<file path="config.mk">
export PLATFORM = asap7
export DESIGN_NAME = mips_regfile_dumper_flat
export DESIGN_NICKNAME = d
export VERILOG_FILES = /design/src/rtl/mips_pkg.sv /design/src/rtl/mips_regfile_dumper_if.sv /design/src/rtl/mips_regfile_dumper.sv /design/src/flat_wrapper.sv
export SDC_FILE = /design/constraint.sdc
export NUM_CORES = 1
export LEC_CHECK = 0
export ABC_CLOCK_PERIOD_IN_PS = 580
export BUFFER_PORTS_ARGS = -buffer_cell BUFx2_ASAP7_75t_R
export CAP_MARGIN = 10
export CORE_MARGIN = 1
export CORE_UTILIZATION = 50
export CORNER = WC
export CTS_BUF_LIST = BUFx8_ASAP7_75t_R
export CTS_CLUSTER_DIAMETER = 10
export DETAILED_ROUTE_END_ITERATION = 10
export PLACE_DENSITY = 0.82
export SLEW_MARGIN = 20
export SYNTH_ARGS = -nofsm -noshare
export SYNTH_HDL_FRONTEND = slang
export SYNTH_SLANG_ARGS = --single-unit
</file>
<file path="constraint.sdc">
# times in ps, capacitances in fF
create_clock -name clk -period 580 [get_ports clk]
set_input_delay 116 -clock clk [delete_from_list [all_inputs] [get_ports clk]]
set_output_delay 116 -clock clk [all_outputs]
set_load 1 [all_outputs]
</file>
<file path="src/rtl/mips_pkg.sv">
// Shared MIPS register-file definitions: widths and the dumper state encoding.
package mips_pkg;

  localparam int REG_ADDR_W = 3;
  localparam int REG_DATA_W = 32;

  typedef enum logic [1:0] {
    IDLE  = 2'd0,
    FETCH = 2'd1,
    SEND  = 2'd2,
    DONE  = 2'd3
  } dump_state_t;

endpackage

</file>
<file path="src/rtl/mips_regfile_dumper_if.sv">
// Output word stream of the register-file dumper.
//
// Handshake: a word transfers on a rising edge where out_valid and out_ready
// are both high. Once out_valid rises, out_data/out_addr/out_last hold until
// that transfer, except that a register-file write to the word's own address
// refreshes out_data so the consumer never sees a stale value. out_valid
// never depends on out_ready.
interface mips_regfile_dumper_if
  import mips_pkg::*;
#(
  parameter int DATA_W = REG_DATA_W,
  parameter int ADDR_W = REG_ADDR_W
) ();

  logic              out_valid;
  logic              out_ready;
  logic [DATA_W-1:0] out_data;
  logic [ADDR_W-1:0] out_addr;
  logic              out_last;

  modport master (
    output out_valid,
    output out_data,
    output out_addr,
    output out_last,
    input  out_ready
  );

  modport slave (
    input  out_valid,
    input  out_data,
    input  out_addr,
    input  out_last,
    output out_ready
  );

endinterface

</file>
<file path="src/rtl/mips_regfile_dumper.sv">
// Walks register addresses FIRST_REG..LAST_REG through one register-file
// read port and streams each word out tagged with its address. Writes seen
// on the register-file write port are forwarded into the held word so the
// dump stays coherent with the file.
module mips_regfile_dumper
  import mips_pkg::*;
#(
  parameter int DATA_W    = REG_DATA_W,
  parameter int ADDR_W    = REG_ADDR_W,
  parameter int FIRST_REG = 0,
  parameter int LAST_REG  = 7
) (
  input  logic                        clk,
  input  logic                        rst_n,
  input  logic                        start,
  input  logic                        abort,
  output logic [ADDR_W-1:0]           rd_addr,
  input  logic [DATA_W-1:0]           rd_data,
  input  logic                        snoop_we,
  input  logic [ADDR_W-1:0]           snoop_addr,
  input  logic [DATA_W-1:0]           snoop_data,
  mips_regfile_dumper_if.master       out_if,
  output logic                        busy,
  output logic                        done,
  output dump_state_t                 o_dbg_state
);

  localparam logic [ADDR_W-1:0] FIRST_A = ADDR_W'(FIRST_REG);
  localparam logic [ADDR_W-1:0] LAST_A  = ADDR_W'(LAST_REG);

  dump_state_t       r_state;
  logic [ADDR_W-1:0] r_addr;
  logic [DATA_W-1:0] r_word;
  logic              r_valid;
  logic              r_last;
  logic              r_busy;
  logic              r_done;

  logic w_snoop_hit;
  logic w_at_last;
  logic w_accept;

  assign w_snoop_hit = snoop_we && (snoop_addr == r_addr);
  assign w_at_last   = (r_addr == LAST_A);
  assign w_accept    = r_valid && out_if.out_ready;

  // Dump sequencer: address/word registers plus registered stream and status flags.
  always_ff @(posedge clk or negedge rst_n) begin
    if (!rst_n) begin
      r_state <= IDLE;
      r_addr  <= FIRST_A;
      r_word  <= '0;
      r_valid <= 1'b0;
      r_last  <= 1'b0;
      r_busy  <= 1'b0;
      r_done  <= 1'b0;
    end else if (abort && (r_state != IDLE)) begin
      // Cancel: drop the stream, keep the last captured word, no done pulse.
      r_state <= IDLE;
      r_valid <= 1'b0;
      r_last  <= 1'b0;
      r_busy  <= 1'b0;
      r_done  <= 1'b0;
    end else begin
      unique case (r_state)
        IDLE: begin
          if (start && !abort) begin
            r_addr  <= FIRST_A;
            r_busy  <= 1'b1;
            r_state <= FETCH;
          end
        end
        FETCH: begin
          // A write landing on this edge is the value the file will hold, so take it.
          r_word  <= w_snoop_hit ? snoop_data : rd_data;
          r_valid <= 1'b1;
          r_last  <= w_at_last;
          r_state <= SEND;
        end
        SEND: begin
          if (w_accept) begin
            r_valid <= 1'b0;
            r_last  <= 1'b0;
            if (w_at_last) begin
              r_done  <= 1'b1;
              r_state <= DONE;
            end else begin
              // Never issued from LAST_REG, so the address cannot wrap.
              r_addr  <= r_addr + ADDR_W'(1);
              r_state <= FETCH;
            end
          end else if (w_snoop_hit) begin
            r_word <= snoop_data;
          end
        end
        DONE: begin
          r_done  <= 1'b0;
          r_busy  <= 1'b0;
          r_state <= IDLE;
        end
        default: r_state <= IDLE;
      endcase
    end
  end

  assign rd_addr          = r_addr;
  assign out_if.out_valid = r_valid;
  assign out_if.out_data  = r_word;
  assign out_if.out_addr  = r_addr;
  assign out_if.out_last  = r_last;
  assign busy             = r_busy;
  assign done             = r_done;
  assign o_dbg_state      = r_state;

endmodule

</file>
<file path="src/flat_wrapper.sv">
// flat-port wrapper written by rule: the top's interface ports become plain ports
module mips_regfile_dumper_flat import mips_pkg::*;
#(
  parameter int DATA_W    = REG_DATA_W,
  parameter int ADDR_W    = REG_ADDR_W,
  parameter int FIRST_REG = 0,
  parameter int LAST_REG  = 7
)
  (clk, rst_n, start, abort, rd_addr, rd_data, snoop_we, snoop_addr, snoop_data, busy, done, o_dbg_state, out_if_out_valid, out_if_out_data, out_if_out_addr, out_if_out_last, out_if_out_ready);
  mips_regfile_dumper_if #(.DATA_W(DATA_W), .ADDR_W(ADDR_W)) out_if_i ();
  input  logic clk;
  input  logic rst_n;
  input  logic start;
  input  logic abort;
  output logic [ADDR_W-1:0] rd_addr;
  input  logic [DATA_W-1:0] rd_data;
  input  logic snoop_we;
  input  logic [ADDR_W-1:0] snoop_addr;
  input  logic [DATA_W-1:0] snoop_data;
  output logic busy;
  output logic done;
  output dump_state_t o_dbg_state;
  output wire logic [$bits(out_if_i.out_valid)-1:0] out_if_out_valid;
  output wire logic [$bits(out_if_i.out_data)-1:0] out_if_out_data;
  output wire logic [$bits(out_if_i.out_addr)-1:0] out_if_out_addr;
  output wire logic [$bits(out_if_i.out_last)-1:0] out_if_out_last;
  input wire logic [$bits(out_if_i.out_ready)-1:0] out_if_out_ready;
  assign out_if_out_valid = out_if_i.out_valid;
  assign out_if_out_data = out_if_i.out_data;
  assign out_if_out_addr = out_if_i.out_addr;
  assign out_if_out_last = out_if_i.out_last;
  assign out_if_i.out_ready = out_if_out_ready;
  mips_regfile_dumper #(.DATA_W(DATA_W), .ADDR_W(ADDR_W), .FIRST_REG(FIRST_REG), .LAST_REG(LAST_REG)) u_core (.clk(clk), .rst_n(rst_n), .start(start), .abort(abort), .rd_addr(rd_addr), .rd_data(rd_data), .snoop_we(snoop_we), .snoop_addr(snoop_addr), .snoop_data(snoop_data), .out_if(out_if_i), .busy(busy), .done(done), .o_dbg_state(o_dbg_state));
endmodule
</file>
Yosys cells after proc, flatten, opt, wreduce, memory -nomap -nowiden
Cells that the tools add are included.
{"block": "op_classes", "bitwise_logic": 1, "n_reduce_logical": 18, "n_eq_ne": 13, "add_sub_neg": 1, "muxes": 25}
{"operator": "$mux 32", "n": 3}
{"operator": "$pmux 32 s2", "n": 1}
{"operator": "$mux 3", "n": 3}
{"operator": "$ne 3x1->1 const B", "n": 3}
{"operator": "$reduce_bool 3->1", "n": 3}
{"operator": "$mux 1", "n": 8}
{"operator": "$mux 2", "n": 4}
{"operator": "$pmux 1 s2", "n": 4}
{"operator": "$pmux 2 s4", "n": 1}
{"operator": "$ne 2x1->1 const B", "n": 3}
{"operator": "$pmux 3 s2", "n": 1}
{"operator": "$reduce_and 2->1", "n": 3}
{"operator": "$reduce_bool 2->1", "n": 3}
{"operator": "$reduce_and 5->1", "n": 1}
{"operator": "$eq 2x2->1 const B", "n": 2}
{"operator": "$logic_and 1x1->1", "n": 4}
{"operator": "$ne 2x2->1 const B", "n": 2}
{"operator": "$reduce_and 4->1", "n": 1}
{"operator": "$add 3x1->3 const B", "n": 1}
{"operator": "$eq 3x3->1", "n": 1}
{"operator": "$eq 3x3->1 const B", "n": 1}
{"operator": "$reduce_and 3->1", "n": 1}
{"operator": "$eq 2x1->1 const B", "n": 1}
{"operator": "$logic_not 2->1", "n": 1}
{"operator": "other kinds (2)", "n": 2}
{"block": "totals", "inputBits": 73, "regBits": 41}

Logic depth before layout (Yosys ltp)
Gate-level depths: netlist (run 1).
{"block": "depth", "depth_word": 5, "ltp_mapped": 8}

Worst setup path before layout (run 1)
OpenSTA, ideal clock, no wires.
{"block": "synth_timing", "path_kind": "register to register", "start": "register u_core.r_addr[0], in the netlist u_core.out_if.out_addr[0]", "end": "register u_core.r_word[0], in the netlist u_core.out_if.out_data[0]", "stages_incl_launch_ff": 8, "t_arrival_ps": 387.9, "slack_ps": 158.0, "required_time_ps": 545.9, "synth_period_minus_slack_ps": 422.0, "n_path_buf": 2, "setup_time_ps": 34.1, "cell_sequence": "DFFASRHQNx1 XNOR2x1 OR4x1 OA31x2 BUFx6f BUFx6f NAND2x1 OA21x2"}
{"block": "synth_via", "elab_chain_len": 4, "elab_cells_between_ends": 6, "cone_classes": "2 x eq/ne; 2 x mux; 2 x reduce/logical"}
{"item": "start, declared", "line_no": "mips_regfile_dumper.sv:32", "source": "logic [ADDR_W-1:0] r_addr;"}
{"item": "start signal, assigned", "line_no": "mips_regfile_dumper.sv:89", "source": "r_addr <= r_addr + ADDR_W'(1);"}
{"item": "$eq 3x3->1 (*)", "line_no": "mips_regfile_dumper.sv:43", "source": "assign w_snoop_hit = snoop_we && (snoop_addr == r_addr);"}
{"item": "$logic_and 1x1->1 (*)", "line_no": "mips_regfile_dumper.sv:43"}
{"item": "$ne 2x1->1 (no source line) or $mux 32 (tied branches)"}
{"item": "$reduce_and 4->1 (no source line) or $pmux 32 s2 (tied branches)"}
{"item": "end signal, assigned", "line_no": "mips_regfile_dumper.sv:75", "source": "r_word <= w_snoop_hit ? snoop_data : rd_data;"}
{"item": "end signal, assigned", "line_no": "mips_regfile_dumper.sv:93", "source": "r_word <= snoop_data;"}
{"item": "end, declared", "line_no": "mips_regfile_dumper.sv:33", "source": "logic [DATA_W-1:0] r_word;"}
Mark *: on every way between the ends. The rest lies on a longest branch, timed or not.
A chain may end at the register's enable or synchronous reset.

Worst setup path after layout (run 1)
{"block": "layout_timing", "start": "register u_core.r_addr[1], in the netlist u_core.out_if.out_addr[1]", "end": "register u_core.r_word[20], in the netlist u_core.out_if.out_data[20]"}
Same word-level chain as after synthesis.

==> flow_summary.ini, run 1 <==
[sta]
timing.slew.headroom_pct = 27.4
finalSetupTns_ps = 0
fmax_ghz = 1.95
hold_violations = 0
fin_crit_ps = 513
grt_setup_unrepaired = no
tightest_slew_ps = 232
fin_crit_sh_pct = 88.4
setup_violations = 0
fin_skew_ps = 2.36
maxSlewViolCount = 0

[place]
dp.cells = 483
placedInstanceArea_um2 = 47.6
place_congestion = 0.541
port_buffers = 116
hpwl_um = 632

[global_routing]
grt_use_total_pct = 9.06
grt_pass1_wl_mm = 1.32
overflow = 0
grt_pass1_vias = 3009
grt_max_degree = 36

[critical_path]
worstRegToRegCells = 5
path_class = reg -> reg
critPathCapture = u_core.out_if.out_data[20]
endpoint_kind = flip-flop
path_max_fanout = 32
timing.rr.start = u_core.out_if.out_addr[1]
arrival_ps = 574
crit_path_start = u_core.out_if.out_addr[1]
r2r_slack_ps = 67
critPathRequiredTime_ps = 641
startpoint_type = flip-flop
r2r-end = u_core.out_if.out_data[20]

[power]
p_sw_w = 0.0000794
ir_drop_uv = 1760
p_comb_share_pct = 42.0
clock_power_share_pct = 17.1
power.density_mw_per_mm2 = 5300
p_seq_share_pct = 40.8
switching_share_pct = 30.9
leakage_nw = 472
internal_power_w = 0.000177

[flow_run]
cap_violations = 0

[finish]
layout.nets = 501
final_cell_mix = 118 x BUFx2, 64 x OA21x2, 44 x INVx1
area_growth_pct = 30.2
final_common_cell = BUFx2
final_cells = 489
final_area_um2 = 48.5
diodes = 0
layout-drive-gt1-share_pct = 47.5

[route]
ant_nets = 0
drc = 0
wl_per_cell_um = 1.68
drt-total-wl_um = 823
drt_first_iter_violations = 57
first_pass_iters = 3
vias = 3024
drt-vias-per-instance = 6.18

[clock_tree]
cts.sinks = 41
post_cts_resized = 0
cts_max_level = 2
numCtsBuffers = 5
clkSlewWorstSetupHoldPaths_ps = 22
cts_setup_buffers = 0
cts_tree = built
cts_root_buf = BUFx8
cts_hold_buf = 0
cts_buffer_depth = 2
worstSkewPairLatency_ps = 66

[floorplanning]
die_h_um = 10.6
rows = 31
dieArea_um2 = 113
ios = 117
start_util_pct = 51.8
coreArea_um2 = 71.9
die_width_um = 10.6

[status]
status = finished clean

[yosys]
yosysWarnings = 1
synth-seq-cells = 41
syn_area_um2 = 37.3
ys_seq_area_share_pct = 41.7
synth.distinct_cells = 33
postSynthCellCount = 285
postSynthAreaPerCell_um2 = 0.131

[worst_hold_path]
hold_path.class = in -> reg
## cell families (layout without fill, tap and decap cells)
family	Yosys count	after routing	synth area share [%]
AOI/OAI and AO/OA	80	80	23.0
xor gates and xnor gates	6	6	2.82
adders and majority gates	1	1	0.352
buffers and inverters	71	173	11.6
DFF	41	41	41.7
other	1	41	0.117
and+or+nand+nor	85	85	20.4
## cells in the mapped netlist, drive strengths merged
cell,count,area share (%)
AOI211,1,0.47
NOR2,2,0.63
OA211,1,0.31
AND4,2,0.59
AND3,1,0.23
BUF,25,6.1
AO211,1,0.63
AND2,3,0.86
AOI22,1,0.39
OR4,1,0.27
AO32,2,0.63
TIEHI,1,0.12
XOR2,3,1.4
OA31,1,0.59
OA21,64,18
MAJ,1,0.35
DFFASRHQN,41,42
AO21,6,1.4
NAND2,38,8.9
INV,46,5.5
OAI21,1,0.31
AO33,1,0.39
OR3,38,8.9
AOI21,1,0.31
XNOR2,3,1.4
## power groups by stage
| stage | sequential (W) | clock [W] | combinational, W |
|---|---|---|---|
| 2_1_floorplan | 0.000104 | 0 | 0.0000769 |
| 3_3_place_gp | 0.000106 | 0 | 0.000107 |
| 3_5_place_dp | 0.000106 | 0 | 0.000108 |
| 4_1_cts | 0.000105 | 0.0000443 | 0.000109 |
| 5_1_grt | 0.000106 | 0.0000467 | 0.000114 |
| 6_report | 0.000105 | 0.0000440 | 0.000108 |
## worst min path at each step
stage,cells past startpoint,from,end,slack (ps)
after global placement,2,u_core.done,u_core.done,101
after detailed placement,2,u_core.done,u_core.done,102
after floorplan,0,rst_n,u_core.busy,88
after CTS,2,abort,u_core.o_dbg_state[1],77
after global routing,2,abort,u_core.o_dbg_state[1],76
final,2,abort,u_core.o_dbg_state[1],77
## worst max-delay path, cell delays in order (launching register included)
cell	delay [ps]
DFFASRHQNx1	132
XOR2x1	52
AND4x2	106
NOR2x2	103
OA21x2	65
OA21x2	39
## registers in the layout (all words and copies together) (netlist names)
signal                   count
u_core.out_if.out_valid      1
u_core.out_if.out_last       1
u_core.done                  1
u_core.busy                  1
u_core.out_if.out_addr       3
u_core.out_if.out_data      32
u_core.o_dbg_state           2
## layout make-up
type	instances	area, µm²
Inverter	46	2.06
Tap cell	62	1.81
Sequential cell	41	15.5
Timing Repair Buffer	121	9.01
Tie cell	41	1.79
Fill cell	409	23.4
Clock inverter	1	0.0583
Multi-Input combinational cell	172	17.4
Clock buffer	5	0.875
## stage by stage
stage / utilization [%] / hold WS (ps) / power, W / setup slack [ps]
2_1_floorplan: - / 87.8 / 0.000180 / 158
3_3_place_gp: 66.2 / 101 / 0.000213 / 73.7
3_5_place_dp: 66.2 / 102 / 0.000214 / 69.6
4_1_cts: 67.5 / 77.2 / 0.000258 / 72.4
5_1_grt: 67.5 / 76.5 / 0.000267 / 52.8
6_report: 67.5 / 77.4 / 0.000257 / 67.2
## layer usage
| metal | part of all wire [%] | vias up | track usage (%) | wire length, µm |
|---|---|---|---|---|
| M5 | 7.9 | 0 | 4.23 | 65 |
| M1 | - | 1156 | - | - |
| M6 | 0 | 0 | 0 | 0 |
| M4 | 14 | 68 | 4.03 | 115 |
| M2 | 33 | 1554 | 19.4 | 269 |
| M3 | 45 | 246 | 17.1 | 374 |
| M7 | 0 | - | 0 | 0 |
Power figures use the tool's default switching activity.
==> inputs of run 2 (changes only) <==
--- a/config.mk
+++ b/config.mk
@@ -8,13 +8,11 @@
 export ABC_CLOCK_PERIOD_IN_PS = 580
 export BUFFER_PORTS_ARGS = -buffer_cell BUFx2_ASAP7_75t_R
 export CAP_MARGIN = 10
-export CORE_MARGIN = 1
-export CORE_UTILIZATION = 50
+export CORE_MARGIN = 1.2
+export CORE_UTILIZATION = 30
 export CORNER = WC
-export CTS_BUF_LIST = BUFx8_ASAP7_75t_R
 export CTS_CLUSTER_DIAMETER = 10
 export DETAILED_ROUTE_END_ITERATION = 10
-export PLACE_DENSITY = 0.82
 export SLEW_MARGIN = 20
 export SYNTH_ARGS = -nofsm -noshare
 export SYNTH_HDL_FRONTEND = slang
==> run 2 against run 1 <==
  * Core utilization is 27 points lower
  * Global-route usage is 3.1 points lower
  * Combinational power hardly changed
  * Clock power is 10% higher
  * First-iteration DRC count is 25% lower
  * Critical path type unchanged
  * Largest power group unchanged
  * Highest routed layer unchanged
==> flow_summary.ini, run 2 (synthesis results as in run 1) <==
[status]
status = finished clean

[clock_tree]
worstSkewPairLatency_ps = 81
cts_setup_buffers = 0
post_cts_resized = 0
cts_max_level = 2
cts.sinks = 41
cts_root_buf = BUFx4
clkSlewWorstSetupHoldPaths_ps = 35
numCtsBuffers = 5
cts_buffer_depth = 2
cts_tree = built
cts_hold_buf = 0

[power]
power.density_mw_per_mm2 = 5300
ir_drop_uv = 2150
leakage_nw = 469
p_total_w = 0.000260

[critical_path]
critPathBufInv = 0
crit_chain = AND2x4 -> NOR2x2 -> OA21x2 -> OA21x2
endpoint_kind = flip-flop
path_max_fanout = 35
critPathRequiredTime_ps = 634
cp_top_family = simple AND/OR/NAND/NOR gates
path_class = reg -> reg
worst-path-stages = 4
cpPeakStageDelay_ps = 155
crit_top_cell = OA21x2
worstRegToRegCells = 4
crit_slowest_cell = DFFASRHQNx1
arrival_ps = 531
startpoint_type = flip-flop

[floorplanning]
dieArea_um2 = 183
rows = 40
coreArea_um2 = 120
die_h_um = 13.5
die_width_um = 13.5
ios = 117
start_util_pct = 31.2

[sta]
setup_violations = 0
fin_skew_ps = 4.14
timing.slew.headroom_pct = 30.2
hold_violations = 0
fin_crit_sh_pct = 82.2
maxSlewViolCount = 0
fin_crit_ps = 477
grt_setup_unrepaired = no
fmax_ghz = 2.10
tightest_slew_ps = 223
finalSetupTns_ps = 0
whs_ps = 60.1

[route]
drc = 0
drt-total-wl_um = 901
vias = 2968
wl_per_cell_um = 1.77
wl_m3_um = 399
first_pass_iters = 2
ant_nets = 0
drt_first_iter_violations = 43
m2_length_um = 329
drt-vias-per-instance = 5.84
dr_wl_m4_um = 96

[global_routing]
grt_use_total_pct = 5.93
grt_pass1_wl_mm = 1.38
grt_max_degree = 37
overflow = 0
grt_pass1_vias = 2986

[worst_hold_path]
min_path_cells = 2
hold_path.class = in -> reg

[finish]
area_growth_pct = 31.5
largest_reg_flops = 32
layout.nets = 500
final_cells = 508
diodes = 0
final_common_cell = BUFx2
layout-drive-gt1-share_pct = 47.7
final_cell_mix = 117 x BUFx2, 64 x OA21x2, 44 x INVx1

[place]
place_congestion = 0.497
port_buffers = 116
dp.cells = 500
hpwl_um = 682

[flow_run]
cap_violations = 0
==> run 2: worst register-to-register path, stage delays in order (launching register included) <==
cell and delay (ps):
DFFASRHQNx1 155, AND2x4 89, NOR2x2 106, OA21x2 68, OA21x2 32
==> run 2: final timing paths <==
kind	startpoint	to	slack, ps
setup / recovery	u_core.o_dbg_state[0]	u_core.out_if.out_data[0]	103
hold / removal	abort	u_core.o_dbg_state[1]	60
setup reg to reg	u_core.o_dbg_state[0]	u_core.out_if.out_data[0]	103
hold reg to reg	u_core.done	u_core.done	101
max in group asynchronous	rst_n	u_core.out_if.out_data[0]	367
min in group asynchronous	rst_n	u_core.busy	69
==> run 2: stage by stage <==
stage	utilization (%)	worst slack [ps]	instance area, µm²
detailed placement	40.1	106	47.9
CTS	41.0	102	49.0
global route	41.0	81.6	49.0
finish	41.0	103	49.0
global placement	40.1	106	47.9
floorplan	-	158	39.0
==> run 2: power breakdown <==
| group | total, W | internal [W] | switching [W] |
|---|---|---|---|
| clock | 0.0000484 | 0.0000269 | 0.0000215 |
| combinational | 0.000107 | 0.0000641 | 0.0000424 |
| sequential | 0.000104 | 0.0000888 | 0.0000156 |
| total | 0.000260 | 0.000180 | 0.0000795 |
==> run 2: final cells by class <==
| cell class | instances | area, µm² |
|---|---|---|
| well taps | 80 | 2.33 |
| clock buffers | 8 | 1.06 |
| fillers | 649 | 70.6 |
| tie cells | 41 | 1.79 |
| multi-input cells | 172 | 17.4 |
| repair buffers | 120 | 8.85 |
| flip-flops and latches | 41 | 15.5 |
| inverters | 46 | 2.06 |
==> run 2: layer usage <==
layer	GRT usage, %	share of wire, %	vias up
M3	11.0	44	193
M4	2.73	11	67
M6	0	0	0
M1	-	-	1155
M2	12.3	37	1553
M5	3.24	8.4	0
M7	0	0	-
==> inputs of run 3 (changes only) <==
--- a/config.mk
+++ b/config.mk
@@ -5,7 +5,7 @@
 export SDC_FILE = /design/constraint.sdc
 export NUM_CORES = 1
 export LEC_CHECK = 0
-export ABC_CLOCK_PERIOD_IN_PS = 580
+export ABC_CLOCK_PERIOD_IN_PS = 430
 export BUFFER_PORTS_ARGS = -buffer_cell BUFx2_ASAP7_75t_R
 export CAP_MARGIN = 10
 export CORE_MARGIN = 1.2
==> constraint.sdc (replaced) <==
# times in ps, capacitances in fF
create_clock -name clk -period 430 [get_ports clk]
set_input_delay 86 -clock clk [delete_from_list [all_inputs] [get_ports clk]]
set_output_delay 86 -clock clk [all_outputs]
set_load 1 [all_outputs]
==> run 3 against run 2 <==
  * Sequential power is 34% higher
  * Critical path depth rose by 2
  * Combinational power grew 40%
  * First-iteration DRC count down 14%
  * Clock skew increased by 1.2 ps
  * Sequential share of layout area shrank 0.60 points
  * Total power is 30% higher
  * Flip-flop and latch count unchanged
  * Via count shrank 0.84%
  * Worst hold slack worse by 43 ps
  * Cell count grew 2.6%
==> flow_summary.ini, run 3 (synthesis results as in run 1) <==
[place]
hpwl_um = 699
placedInstanceArea_um2 = 49.0
place_ws_ps = 7.30
place_congestion = 0.505
port_buffers = 116

[clock_tree]
worstSkewPairLatency_ps = 81
cts_max_level = 2
cts_root_buf = BUFx4
cts.sinks = 41
numCtsBuffers = 5
clkSlewWorstSetupHoldPaths_ps = 36
cts_buffer_depth = 2
cts_setup_buffers = 0
cts_tree = built

[route]
first_pass_iters = 3
drt-total-wl_um = 902
drt_first_iter_violations = 37
wl_per_cell_um = 1.73
m2_length_um = 353
wl_m3_um = 377
drc = 0
vias = 2943
drt-vias-per-instance = 5.65
dr_wl_m4_um = 93
ant_nets = 0

[sta]
finalSetupTns_ps = 0
whs_ps = 17.1
fin_skew_ps = 5.34
grt_setup_unrepaired = yes
fmax_ghz = 2.36
setup_violations = 0
setup_slack_ps = 5.65
hold_violations = 0
timing.slew.headroom_pct = 55.2
maxSlewViolCount = 0
tightest_slew_ps = 143
fin_crit_sh_pct = 98.7
fin_crit_ps = 424

[critical_path]
path_class = reg -> reg
startpoint_type = flip-flop
cpPeakStageDelay_ps = 124
crit_chain = XNOR2x1 -> OR4x1 -> OA31x2 -> BUFx6f -> NAND2x1 -> OA21x2
endpoint_kind = flip-flop
critPathRequiredTime_ps = 483
cp_top_family = flip-flops
critPathBufInv = 1
worstRegToRegCells = 6
worst-path-stages = 6
path_max_fanout = 24
crit_slowest_cell = DFFASRHQNx1
arrival_ps = 477

[floorplanning]
start_util_pct = 31.2
ios = 117
coreArea_um2 = 120
dieArea_um2 = 183
rows = 40
die_width_um = 13.5
die_h_um = 13.5

[global_routing]
grt_pass1_vias = 2938
grt_use_total_pct = 5.93
grt_max_degree = 33
grt_pass1_wl_mm = 1.38
overflow = 0

[finish]
final_cell_mix = 128 x BUFx2, 64 x OA21x2, 44 x INVx1
final_common_cell = BUFx2
multiInputGateArea_um2 = 17.5
largest_reg_flops = 32
area_growth_pct = 34.1
diodes = 0
layout-drive-gt1-share_pct = 49.2
nFillCells = 677
ff_latch_area_um2 = 15.5
final_area_um2 = 49.9
layout.nets = 513

[status]
status = finished clean

[power]
p_sw_w = 0.000107
power.density_mw_per_mm2 = 6780
p_comb_share_pct = 44.4
ir_drop_uv = 3340
clock_power_share_pct = 14.5
switching_share_pct = 31.5
p_seq_share_pct = 41.0
leakage_nw = 490
internal_power_w = 0.000231

[worst_hold_path]
hold_path.class = in -> async

[flow_run]
cap_violations = 0
[run 3: cell type report]
class	instances	share of cell area, %
repair buffers	132	20.0
inverters	46	4.12
clock buffers	8	1.46
well taps	80	4.67
multi-input cells	173	35.0
tie cells	41	3.59
flip-flops and latches	41	31.1
[run 3: metal layers]
metal / vias up / GRT usage (%) / part of all wire, %
M6: 0 / 0 / 0
M7: - / 0 / 0
M4: 72 / 2.62 / 10
M1: 1181 / - / -
M3: 189 / 10.4 / 42
M5: 0 / 3.11 / 8.5
M2: 1501 / 13.3 / 39
[run 3: path summary, 6_finish.rpt]
kind,slack [ps],to,from
max,6,u_core.out_if.out_data[18],u_core.out_if.out_addr[1]
min,17,u_core.out_if.out_valid,rst_n
max reg2reg,6,u_core.out_if.out_data[18],u_core.out_if.out_addr[1]
min reg2reg,101,u_core.done,u_core.done
max in group asynchronous,274,u_core.out_if.out_data[30],rst_n
min in group clk,31,u_core.o_dbg_state[1],abort
[run 3: power groups by stage]
stage / combinational, W / sequential (W) / clock [W]
6_report: 0.000150 / 0.000139 / 0.0000492
2_1_floorplan: 0.000104 / 0.000140 / 0
4_1_cts: 0.000152 / 0.000139 / 0.0000508
3_5_place_dp: 0.000152 / 0.000141 / 0
3_3_place_gp: 0.000151 / 0.000141 / 0
5_1_grt: 0.000160 / 0.000141 / 0.0000533
[run 3: timing repair]
item	4_1_cts	5_1_grt
setup endpoints to repair	0	32
hold buffers	0	0
resized for setup	0	3
endpoints found under the hold margin	0	0
[run 3: through the flow]
| stage | util (%) | power (W) | cells |
|---|---|---|---|
| 3_3_place_gp | 41.0 | 0.000292 | 512 |
| 5_1_grt | 41.8 | 0.000355 | 521 |
| 3_5_place_dp | 41.0 | 0.000293 | 512 |
| 4_1_cts | 41.6 | 0.000342 | 520 |
| 6_report | 41.8 | 0.000338 | 521 |
| 2_1_floorplan | - | 0.000243 | 325 |
